File: config.mk
export PLATFORM = asap7
export DESIGN_NAME = mem_stage_mc
export DESIGN_NICKNAME = d
export VERILOG_FILES = /design/src/rtl/mem_stage_mc.sv
export SDC_FILE = /design/constraint.sdc
export NUM_CORES = 1
export LEC_CHECK = 0
export BUFFER_PORTS_ARGS = -buffer_cell BUFx2_ASAP7_75t_R
export CAP_MARGIN = 25
export CORE_MARGIN = 3
export CORE_UTILIZATION = 41
export CORNER = BC
export CTS_BUF_LIST = BUFx2_ASAP7_75t_R
export DETAILED_ROUTE_END_ITERATION = 10
export PLACE_DENSITY = 0.77
export REMOVE_ABC_BUFFERS = 1
export SETUP_SLACK_MARGIN = 30.0
export SYNTH_ARGS = -nofsm -noshare
export SYNTH_HDL_FRONTEND = slang
export SYNTH_SLANG_ARGS = --single-unit
export TNS_END_PERCENT = 100
File: constraint.sdc
# times in ps, capacitances in fF
create_clock -name clock -period 175 [get_ports clock]
set_input_delay 8.75 -clock clock [delete_from_list [all_inputs] [get_ports clock]]
set_output_delay 8.75 -clock clock [all_outputs]
set_load 1 [all_outputs]
File: src/rtl/mem_stage_mc.sv
// MIPS memory pipeline stage: drives a req/ack data memory, stalls upstream while an access
// is outstanding, formats sub-word loads/stores and traps misaligned or timed-out accesses.
module mem_stage_mc #(
    parameter int unsigned DATA_W  = 32,
    parameter int unsigned TIMEOUT = 15
) (
    input  logic                  clock,
    input  logic                  reset,
    input  logic                  in_valid,
    input  logic [DATA_W-1:0]     in_pc,
    input  logic [DATA_W-1:0]     in_alu_result,
    input  logic [DATA_W-1:0]     in_store_data,
    input  logic                  in_mem_read,
    input  logic                  in_mem_write,
    input  logic [1:0]            in_size,
    input  logic                  in_signed,
    input  logic                  in_reg_write,
    input  logic [4:0]            in_write_id,
    output logic                  stall,
    output logic                  mem_req,
    output logic                  mem_we,
    output logic [DATA_W-1:0]     mem_addr,
    output logic [DATA_W/8-1:0]   mem_be,
    output logic [DATA_W-1:0]     mem_wdata,
    input  logic                  mem_ack,
    input  logic [DATA_W-1:0]     mem_rdata,
    output logic                  out_valid,
    output logic [DATA_W-1:0]     out_pc,
    output logic [DATA_W-1:0]     out_result,
    output logic [4:0]            out_write_id,
    output logic                  out_reg_write,
    output logic [1:0]            out_exc,
    output logic [4:0]            fwd_mem_id,
    output logic                  fwd_mem_ready,
    output logic [4:0]            fwd_wb_id,
    output logic [DATA_W-1:0]     fwd_wb_data
);

    localparam int unsigned LANES = DATA_W / 8;
    localparam int unsigned OFF_W = $clog2(LANES);
    localparam int unsigned IDX_W = $clog2(DATA_W);
    localparam int unsigned CNT_W = $clog2(TIMEOUT + 1);

    typedef enum logic {
        S_IDLE = 1'b0,
        S_WAIT = 1'b1
    } state_t;

    state_t             r_state;
    state_t             w_state_nxt;
    logic [CNT_W-1:0]   r_cnt;
    logic [CNT_W-1:0]   w_cnt_nxt;

    logic               w_mem_op;
    logic [OFF_W-1:0]   w_off;
    logic [3:0]         w_bytes;
    logic [3:0]         w_bm1;
    logic               w_misal;
    logic               w_req;
    logic               w_stall;
    logic               w_done;
    logic               w_timeout;

    logic [DATA_W-1:0]  w_field;
    logic [6:0]         w_nbits;
    logic [IDX_W-1:0]   w_msb;
    logic [DATA_W-1:0]  w_load;
    logic [LANES-1:0]   w_be;
    logic [DATA_W-1:0]  w_wdata;

    logic [1:0]         w_exc;
    logic [DATA_W-1:0]  w_result;
    logic               w_rw;

    logic               r_valid;
    logic [DATA_W-1:0]  r_pc;
    logic [DATA_W-1:0]  r_result;
    logic [4:0]         r_write_id;
    logic               r_reg_write;
    logic [1:0]         r_exc;

    // Access decode and alignment check
    assign w_mem_op = in_valid & (in_mem_read | in_mem_write);
    assign w_off    = in_alu_result[OFF_W-1:0];
    assign w_bytes  = 4'b0001 << in_size;
    assign w_bm1    = w_bytes - 4'd1;
    assign w_misal  = ((4'(w_off) & w_bm1) != 4'd0) || (w_bytes > 4'(LANES));

    always_ff @(posedge clock) begin
        if (reset) begin
            r_state <= S_IDLE;
            r_cnt   <= '0;
        end else begin
            r_state <= w_state_nxt;
            r_cnt   <= w_cnt_nxt;
        end
    end

    // Handshake FSM: reset forces request and stall low combinationally
    always_comb begin
        w_state_nxt = r_state;
        w_cnt_nxt   = r_cnt;
        w_req       = 1'b0;
        w_stall     = 1'b0;
        w_done      = 1'b0;
        w_timeout   = 1'b0;
        if (!reset) begin
            case (r_state)
                S_IDLE: begin
                    if (w_mem_op && !w_misal) begin
                        w_req = 1'b1;
                        if (mem_ack) begin
                            w_done = 1'b1;
                        end else begin
                            w_stall     = 1'b1;
                            w_state_nxt = S_WAIT;
                            w_cnt_nxt   = CNT_W'(1);
                        end
                    end else begin
                        w_done = 1'b1;
                    end
                end
                S_WAIT: begin
                    w_req = 1'b1;
                    if (mem_ack) begin
                        w_done      = 1'b1;
                        w_state_nxt = S_IDLE;
                        w_cnt_nxt   = '0;
                    end else if (r_cnt == CNT_W'(TIMEOUT)) begin
                        w_done      = 1'b1;
                        w_timeout   = 1'b1;
                        w_state_nxt = S_IDLE;
                        w_cnt_nxt   = '0;
                    end else begin
                        w_stall   = 1'b1;
                        w_cnt_nxt = r_cnt + CNT_W'(1);
                    end
                end
                default: begin
                    w_state_nxt = S_IDLE;
                    w_cnt_nxt   = '0;
                end
            endcase
        end
    end

    // Store byte enables and lane-replicated store data
    always_comb begin
        w_be    = '0;
        w_wdata = '0;
        if (w_req) begin
            for (int i = 0; i < LANES; i++) begin
                w_be[i] = (7'(i) >= 7'(w_off)) && (7'(i) < 7'(w_off) + 7'(w_bytes));
                w_wdata[8*i +: 8] = in_store_data[8*int'(3'(i) & 3'(w_bm1)) +: 8];
            end
        end
    end

    // Load field extraction with zero/sign extension
    assign w_field = mem_rdata >> {w_off, 3'b000};
    assign w_nbits = {w_bytes, 3'b000};
    assign w_msb   = IDX_W'(w_nbits - 7'd1);

    always_comb begin
        w_load = '0;
        for (int b = 0; b < DATA_W; b++) begin
            if (7'(b) < w_nbits) begin
                w_load[b] = w_field[b];
            end else begin
                w_load[b] = in_signed & w_field[w_msb];
            end
        end
    end

    always_comb begin
        w_exc = 2'd0;
        if (w_timeout) begin
            w_exc = 2'd2;
        end else if (w_mem_op && w_misal) begin
            w_exc = 2'd1;
        end
        w_rw     = in_valid & in_reg_write & (w_exc == 2'd0);
        w_result = '0;
        if (in_valid && (w_exc == 2'd0)) begin
            w_result = in_mem_read ? w_load : in_alu_result;
        end
    end

    // MEM/WB register: loads a bubble whenever the instruction has not completed
    always_ff @(posedge clock) begin
        if (reset || !w_done) begin
            r_valid     <= 1'b0;
            r_pc        <= '0;
            r_result    <= '0;
            r_write_id  <= '0;
            r_reg_write <= 1'b0;
            r_exc       <= 2'd0;
        end else begin
            r_valid     <= in_valid;
            r_pc        <= in_pc;
            r_result    <= w_result;
            r_write_id  <= in_write_id;
            r_reg_write <= w_rw;
            r_exc       <= w_exc;
        end
    end

    assign stall         = w_stall;
    assign mem_req       = w_req;
    assign mem_we        = w_req & in_mem_write;
    assign mem_addr      = {in_alu_result[DATA_W-1:OFF_W], OFF_W'(0)};
    assign mem_be        = w_be;
    assign mem_wdata     = w_wdata;

    assign out_valid     = r_valid;
    assign out_pc        = r_pc;
    assign out_result    = r_result;
    assign out_write_id  = r_write_id;
    assign out_reg_write = r_reg_write;
    assign out_exc       = r_exc;

    assign fwd_mem_id    = (!reset && in_valid && in_reg_write) ? in_write_id : 5'd0;
    assign fwd_mem_ready = !(w_mem_op && in_mem_read && !w_done);
    assign fwd_wb_id     = r_reg_write ? r_write_id : 5'd0;
    assign fwd_wb_data   = r_result;

endmodule
==> out/qor.csv, run 1 <==
stage;metric;value;unit
die;fp.dieW;18.7;µm
logic_synthesis;synth.area.top_cells;DFFHQNx1 (34%), AND2x2 (11%), BUFx2 (11%);
final_layout;final_cell_mix;BUFx2 (530), INVx1 (85), DFFHQNx1 (77);
timing;slew_viol_final;0;
pwr;p_int;1.22;mW
placed_design;io_buffers;327;
detailed_routing;drt-initial-drc-count;118;
worst_setup_path;critPathLaunch;r_state;
timing;setup_violations;111;
logic_synthesis;yosysSeqAreaShare;0.345;
logic_synthesis;yosys.cell_types.count;28;
timing;max_freq;4.59;GHz
timing;fin_crit;218;ps
pwr;ir_drop;6.94;mV
detailed_routing;via_per_inst;6.43;
worst_setup_path;r2r_start;r_cnt[3];
detailed_routing;top_layer;M7;
logic_synthesis;avgSynthCellArea;0.110;µm²
timing;finalCritPeriodShare;1.24;
timing;finalWorstSetupSlack;-42.8;ps
logic_synthesis;synth.largest_area_cell;DFFHQNx1;
pwr;p_seq_frac;0.396;
hold_path;hold_path_class;primary input to flop;
placed_design;place_inst;956;
final_layout;seq_area;22.8;µm²
worst_setup_path;worst_ep_required_time;166;ps
logic_synthesis;synth_warnings;1;
final_layout;nets;1282;
worst_setup_path;cp_max_fo;4;
die;die_y;18.7;µm
flow_run;cap_violations;0;
hold_path;hp-start;in_pc[9];
die;initial_core_util;0.420;
die;die-area;349;µm²
placed_design;gp_congestion;0.578;
pwr;power_density;15500;nW/µm²
cts;htree_levels;3;
status;status;finished, violations left;
timing;tightest_slew;77.6;ps
timing;timing_hold_violations_final;0;
logic_synthesis;synth_top_cell_area_share;0.345;
cts;cts_tree;built;
cts;clock-sinks;78;
timing;hold_ws;1.81;ps
worst_setup_path;worst_setup_path_start_kind;flop;
cts;cts-root-buf;BUFx2;
pwr;total_leakage_power;83.9;nW
final_layout;multiInputGateArea;33.5;µm²
cts;cts.reportedPaths.clkPinSlew;37;ps
worst_setup_path;cp.arrival;209;ps
global_route;grt_max_degree;35;
final_layout;nFillCells;670;
pwr;power.total;1.82;mW
final_layout;drive_gt1_frac;0.701;
die;coreArea;157;µm²
cts;cts_buffer_depth;2;
pwr;p_clk_frac;0.239;
timing;rsz0062_at_grt;true;
pwr;power_frac_comb;0.365;
logic_synthesis;synthCells;601;
worst_setup_path;worstSetupEndpointType;output port;
timing;skew;5.48;ps
worst_setup_path;criticalPathCategory;flop to output port;
detailed_routing;avgRoutedWirePerCell;2.69;µm
detailed_routing;ant_nets;0;
status;violations;setup timing;
detailed_routing;firstDrtPassIters;4;
die;rows;46;
logic_synthesis;synth-seq-cells;78;
pwr;swShare;0.325;
global_route;grt.total_usage;0.105;
global_route;grt_first_pass_wirelength;4430;µm
detailed_routing;wl_m4;579;µm
die;num_io_pins;330;
detailed_routing;m3WireLength;1400;µm
detailed_routing;wl_m2;868;µm
worst_setup_path;ff2ff_setup_slack;-27;ps
placed_design;hpwl;2290;µm
global_route;grt_pass1_vias;7402;
logic_synthesis;synth_area;65.9;µm²
final_layout;final_cell_count_no_fill;1236;
cts;cts_inserted_buffers;9;
final_layout;diodes;0;
final_layout;area_growth;77.4;%
pwr;p_switching;0.590;mW
final_layout;final_common_cell;BUFx2;
detailed_routing;vias;7944;
cts;insertion_delay;52;ps
timing;fin_setup_tns;-2892;ps
global_route;gr-total-overflow;0;
detailed_routing;routed_wl;3330;µm
detailed_routing;drc;0;
timing;slew_headroom;0.757;
## power groups by stage
stage | sequential, mW | combinational, mW | clock (mW)
after floorplan | 0.742 | 0.221 | 0
after global placement | 0.742 | 0.462 | 0
after detailed placement | 0.742 | 0.464 | 0
after CTS | 0.718 | 0.620 | 0.433
after global routing | 0.721 | 0.685 | 0.451
final | 0.720 | 0.662 | 0.434
## metrics by stage
stage,area (µm²),setup slack (ps),util
finish,117,-42.8,0.745
global route,117,-50.2,0.745
CTS,113,-46.7,0.718
detailed placement,88.7,-10.7,0.565
global placement,88.7,-9.20,0.565
floorplan,58.1,-98.9,-
## worst max-delay path: stages (launching register included)
cell,delay [ps]
DFFHQNx1,43
BUFx3,17
BUFx6f,13
AOI21x1,19
BUFx6f,21
BUFx6f,15
AND2x4,15
BUFx6f,11
## what timing repair did
| item | 4_1_cts | 5_1_grt |
|---|---|---|
| hold buffers | 200 | 37 |
| endpoints found under the setup margin | 119 | 121 |
| gates cloned | 13 | 2 |
| hold endpoints to repair | 77 | 31 |
| setup buffers | 6 | 6 |
| gates resized for setup | 138 | 16 |
| pin swaps | 17 | 59 |
## final cells by class
type                            count  area share
Tap cell                           92      0.0229
Sequential cell                    78       0.195
Clock inverter                      7      0.0161
Inverter                           86      0.0323
Multi-Input combinational cell    331       0.286
Timing Repair Buffer              631       0.442
Tie cell                            2    0.000748
Clock buffer                        9     0.00561
## registers in the layout, summed over array words and instances (netlist names)
signal / flops
fwd_wb_data: 32
out_exc: 2
out_pc: 32
out_reg_write: 1
out_valid: 1
out_write_id: 5
r_cnt: 4
r_state: 1
## synthesized netlist by cell type
| master | number |
|---|---|
| AND4x2 | 1 |
| OR5x1 | 1 |
| OR3x1 | 24 |
| OA21x2 | 7 |
| NOR2x1 | 13 |
| DFFHQNx1 | 78 |
| AOI21x1 | 4 |
| OAI21x1 | 1 |
| BUFx6f | 2 |
| NAND2x1 | 6 |
| OR2x2 | 16 |
| AO221x1 | 5 |
| BUFx2 | 99 |
| OA211x2 | 39 |
| AO211x2 | 1 |
| TIELOx1 | 1 |
| AND2x2 | 83 |
| AND3x1 | 48 |
| OR4x1 | 1 |
| NOR3x1 | 2 |
| AO22x1 | 7 |
| AND3x4 | 1 |
| AO32x1 | 1 |
| XNOR2x2 | 1 |
| BUFx3 | 4 |
| AO21x1 | 68 |
| AO21x2 | 1 |
| INVx1 | 86 |
## layer usage
layer / up-vias / global-route usage
M7: - / 0
M6: 4 / 0
M5: 6 / 0.0879
M4: 247 / 0.0849
M3: 761 / 0.193
M2: 3963 / 0.157
M1: 2963 / -
## cell families (layout without fill, tap and decap cells)
logic type	after synthesis	after routing	share of synthesized area
other	1	2	0.000663
AO/OA/AOI/OAI	134	134	0.211
flip-flops	78	78	0.345
XOR/XNOR	1	1	0.00243
buffers and inverters	191	733	0.176
AND/OR/NAND/NOR	196	196	0.265
## worst paths after layout
kind	endpoint	depth (start not counted)
max	mem_wdata[5]	7
min	out_pc[9]	5
max reg2reg	fwd_wb_data[8]	8
min reg2reg	r_cnt[3]	4
(Power assumes the default switching activity.)
==> run 2, diff against run 1 <==
Settings changed: PLACE_DENSITY 0.77 to 0.89.
==> run 2 against run 1 <==
  * The flow still finishes with violations (setup timing)
  * Critical endpoint is now mem_wdata[30]
  * Final area decreased by 5.9%
  * Wire length shrank 4.5%
  * Worst hold slack better by 1.4 ps
  * Total power shrank 6.7%
  * Maximum frequency grew 1.7%
  * Critical path type unchanged
  * Non-clock buffer count fell by 51
==> out/qor.csv, run 2 (synthesis gave the netlist of run 1 again) <==
stage;metric;value;unit
detailed_routing;wl_m2;833;µm
die;fp.dieW;18.7;µm
worst_setup_path;cp_max_fo;7;
detailed_routing;routed_wl;3180;µm
final_layout;nets;1231;
cts;htree_levels;3;
timing;timing_hold_violations_final;0;
global_route;m2_usage;0.163;
cts;cts_tree;built;
cts;insertion_delay;47;ps
die;coreArea;157;µm²
placed_design;io_buffers;327;
final_layout;nFillCells;703;
placed_design;hpwl;2320;µm
final_layout;area_growth;67.0;%
placed_design;pre_cts_slack;-6.75;ps
final_layout;final_cell_mix;BUFx2 (485), INVx1 (85), DFFHQNx1 (77);
hold_path;hold_path_class;primary input to flop;
timing;slew_headroom;0.747;
global_route;grt_first_pass_wirelength;4400;µm
pwr;total_leakage_power;79.0;nW
cts;cts.reportedPaths.clkPinSlew;31;ps
flow_run;cap_violations;0;
worst_setup_path;critPathMaxStageDelay;42;ps
timing;finalCritPeriodShare;1.22;
detailed_routing;wl_m4;553;µm
worst_setup_path;crit_top_cell;BUFx6f;
cts;cts-root-buf;BUFx2;
timing;finalWorstSetupSlack;-39.1;ps
final_layout;multiInputGateArea;32.5;µm²
global_route;grt.busiest_layer;M3;
detailed_routing;vias;7659;
detailed_routing;via_per_inst;6.46;
worst_setup_path;slowest_stage;DFFHQNx1;
timing;setup_violations;111;
final_layout;final_common_cell;BUFx2;
detailed_routing;firstDrtPassIters;4;
cts;clock-sinks;78;
detailed_routing;ant_nets;0;
global_route;use_m4;0.0784;
global_route;grt_pass1_vias;7412;
worst_setup_path;worst_ep_required_time;166;ps
timing;tightest_slew;81.1;ps
worst_setup_path;worstSetupEndpointType;output port;
worst_setup_path;cp.buffers_inverters;5;
worst_setup_path;crit_chain;BUFx3 > BUFx6f > AOI21x1 > BUFx6f > BUFx6f > OA211x2 > BUFx3;
cts;cts_inserted_buffers;9;
timing;slew_viol_final;0;
worst_setup_path;r2r_start;r_cnt[0];
global_route;grt_use_m3;0.202;
timing;rsz0062_at_grt;true;
pwr;power_density;15400;nW/µm²
global_route;gr-total-overflow;0;
die;initial_core_util;0.420;
final_layout;diodes;0;
global_route;grt_max_degree;38;
placed_design;place_area;89.3;µm²
timing;fin_crit;214;ps
die;num_io_pins;330;
timing;max_freq;4.67;GHz
final_layout;seq_area;22.8;µm²
status;status;finished, violations left;
worst_setup_path;critPathTopFamily;buffers and inverters;
final_layout;fin_util;0.702;
final_layout;drive_gt1_frac;0.687;
detailed_routing;m3WireLength;1390;µm
detailed_routing;drc;0;
worst_setup_path;criticalPathCategory;flop to output port;
die;die_y;18.7;µm
placed_design;gp_congestion;0.561;
timing;skew;3.00;ps
detailed_routing;avgRoutedWirePerCell;2.68;µm
final_layout;finalInstanceArea;110;µm²
hold_path;hp-start;in_alu_result[22];
worst_setup_path;cp.arrival;205;ps
worst_setup_path;worst_setup_path_start_kind;flop;
status;violations;setup timing;
die;rows;46;
pwr;ir_drop;5.71;mV
global_route;grt.total_usage;0.104;
detailed_routing;drt-initial-drc-count;192;
worst_setup_path;critPathLaunch;r_state;
cts;cts_buffer_depth;2;
die;die-area;349;µm²
run 2: layout make-up:
cell class                 instances  share of cell area
clock buffer                      11             0.00728
clock inverter                     5             0.00384
inverter                          86              0.0343
multi-input combinational        331               0.295
sequential                        78               0.207
tap                               92              0.0244
tie                                2            0.000794
timing repair buffer             580               0.428
run 2: where the power goes:
part           total [mW]  internal, mW  switching, mW
Combinational       0.623         0.375          0.249
Sequential          0.719         0.705         0.0138
Clock               0.351         0.102          0.249
run 2: timing repair:
| action | in CTS | in global routing |
|---|---|---|
| setup buffers | 7 | 4 |
| hold buffers | 185 | 0 |
| pin swaps | 41 | 23 |
| cloned | 11 | 0 |
| endpoints found under the setup margin | 119 | 126 |
| resized for setup | 88 | 20 |
| hold endpoints to repair | 74 | 0 |
run 2: tightest hold or removal path, cell delays in order:
cell and delay [ps]:
BUFx2 10, BUFx2 13, BUFx2 12, OA211x2 21
run 2: per-stage QoR:
stage | setup TNS [ps] | hold WS [ps] | instances | power, mW
global placement | -100 | 20.8 | 962 | 1.21
detailed placement | -146 | 21.0 | 962 | 1.21
CTS | -1667 | 0.304 | 1181 | 1.67
floorplan | -6159 | 5.07 | 497 | 0.963
global route | -2740 | 0.342 | 1185 | 1.74
finish | -1934 | 3.24 | 1185 | 1.69
run 2: final timing paths:
| check | end | cells past startpoint | slack, ps |
|---|---|---|---|
| max | mem_wdata[30] | 7 | -39 |
| min | fwd_wb_data[22] | 4 | 3 |
| max reg2reg | fwd_wb_data[15] | 6 | -18 |
| min reg2reg | r_cnt[3] | 3 | 55 |
run 2: routing by layer:
layer	share of wire	vias up
M5	0.13	0
M1	-	2861
M7	0	-
M6	0	0
M3	0.44	738
M2	0.26	3821
M4	0.17	239
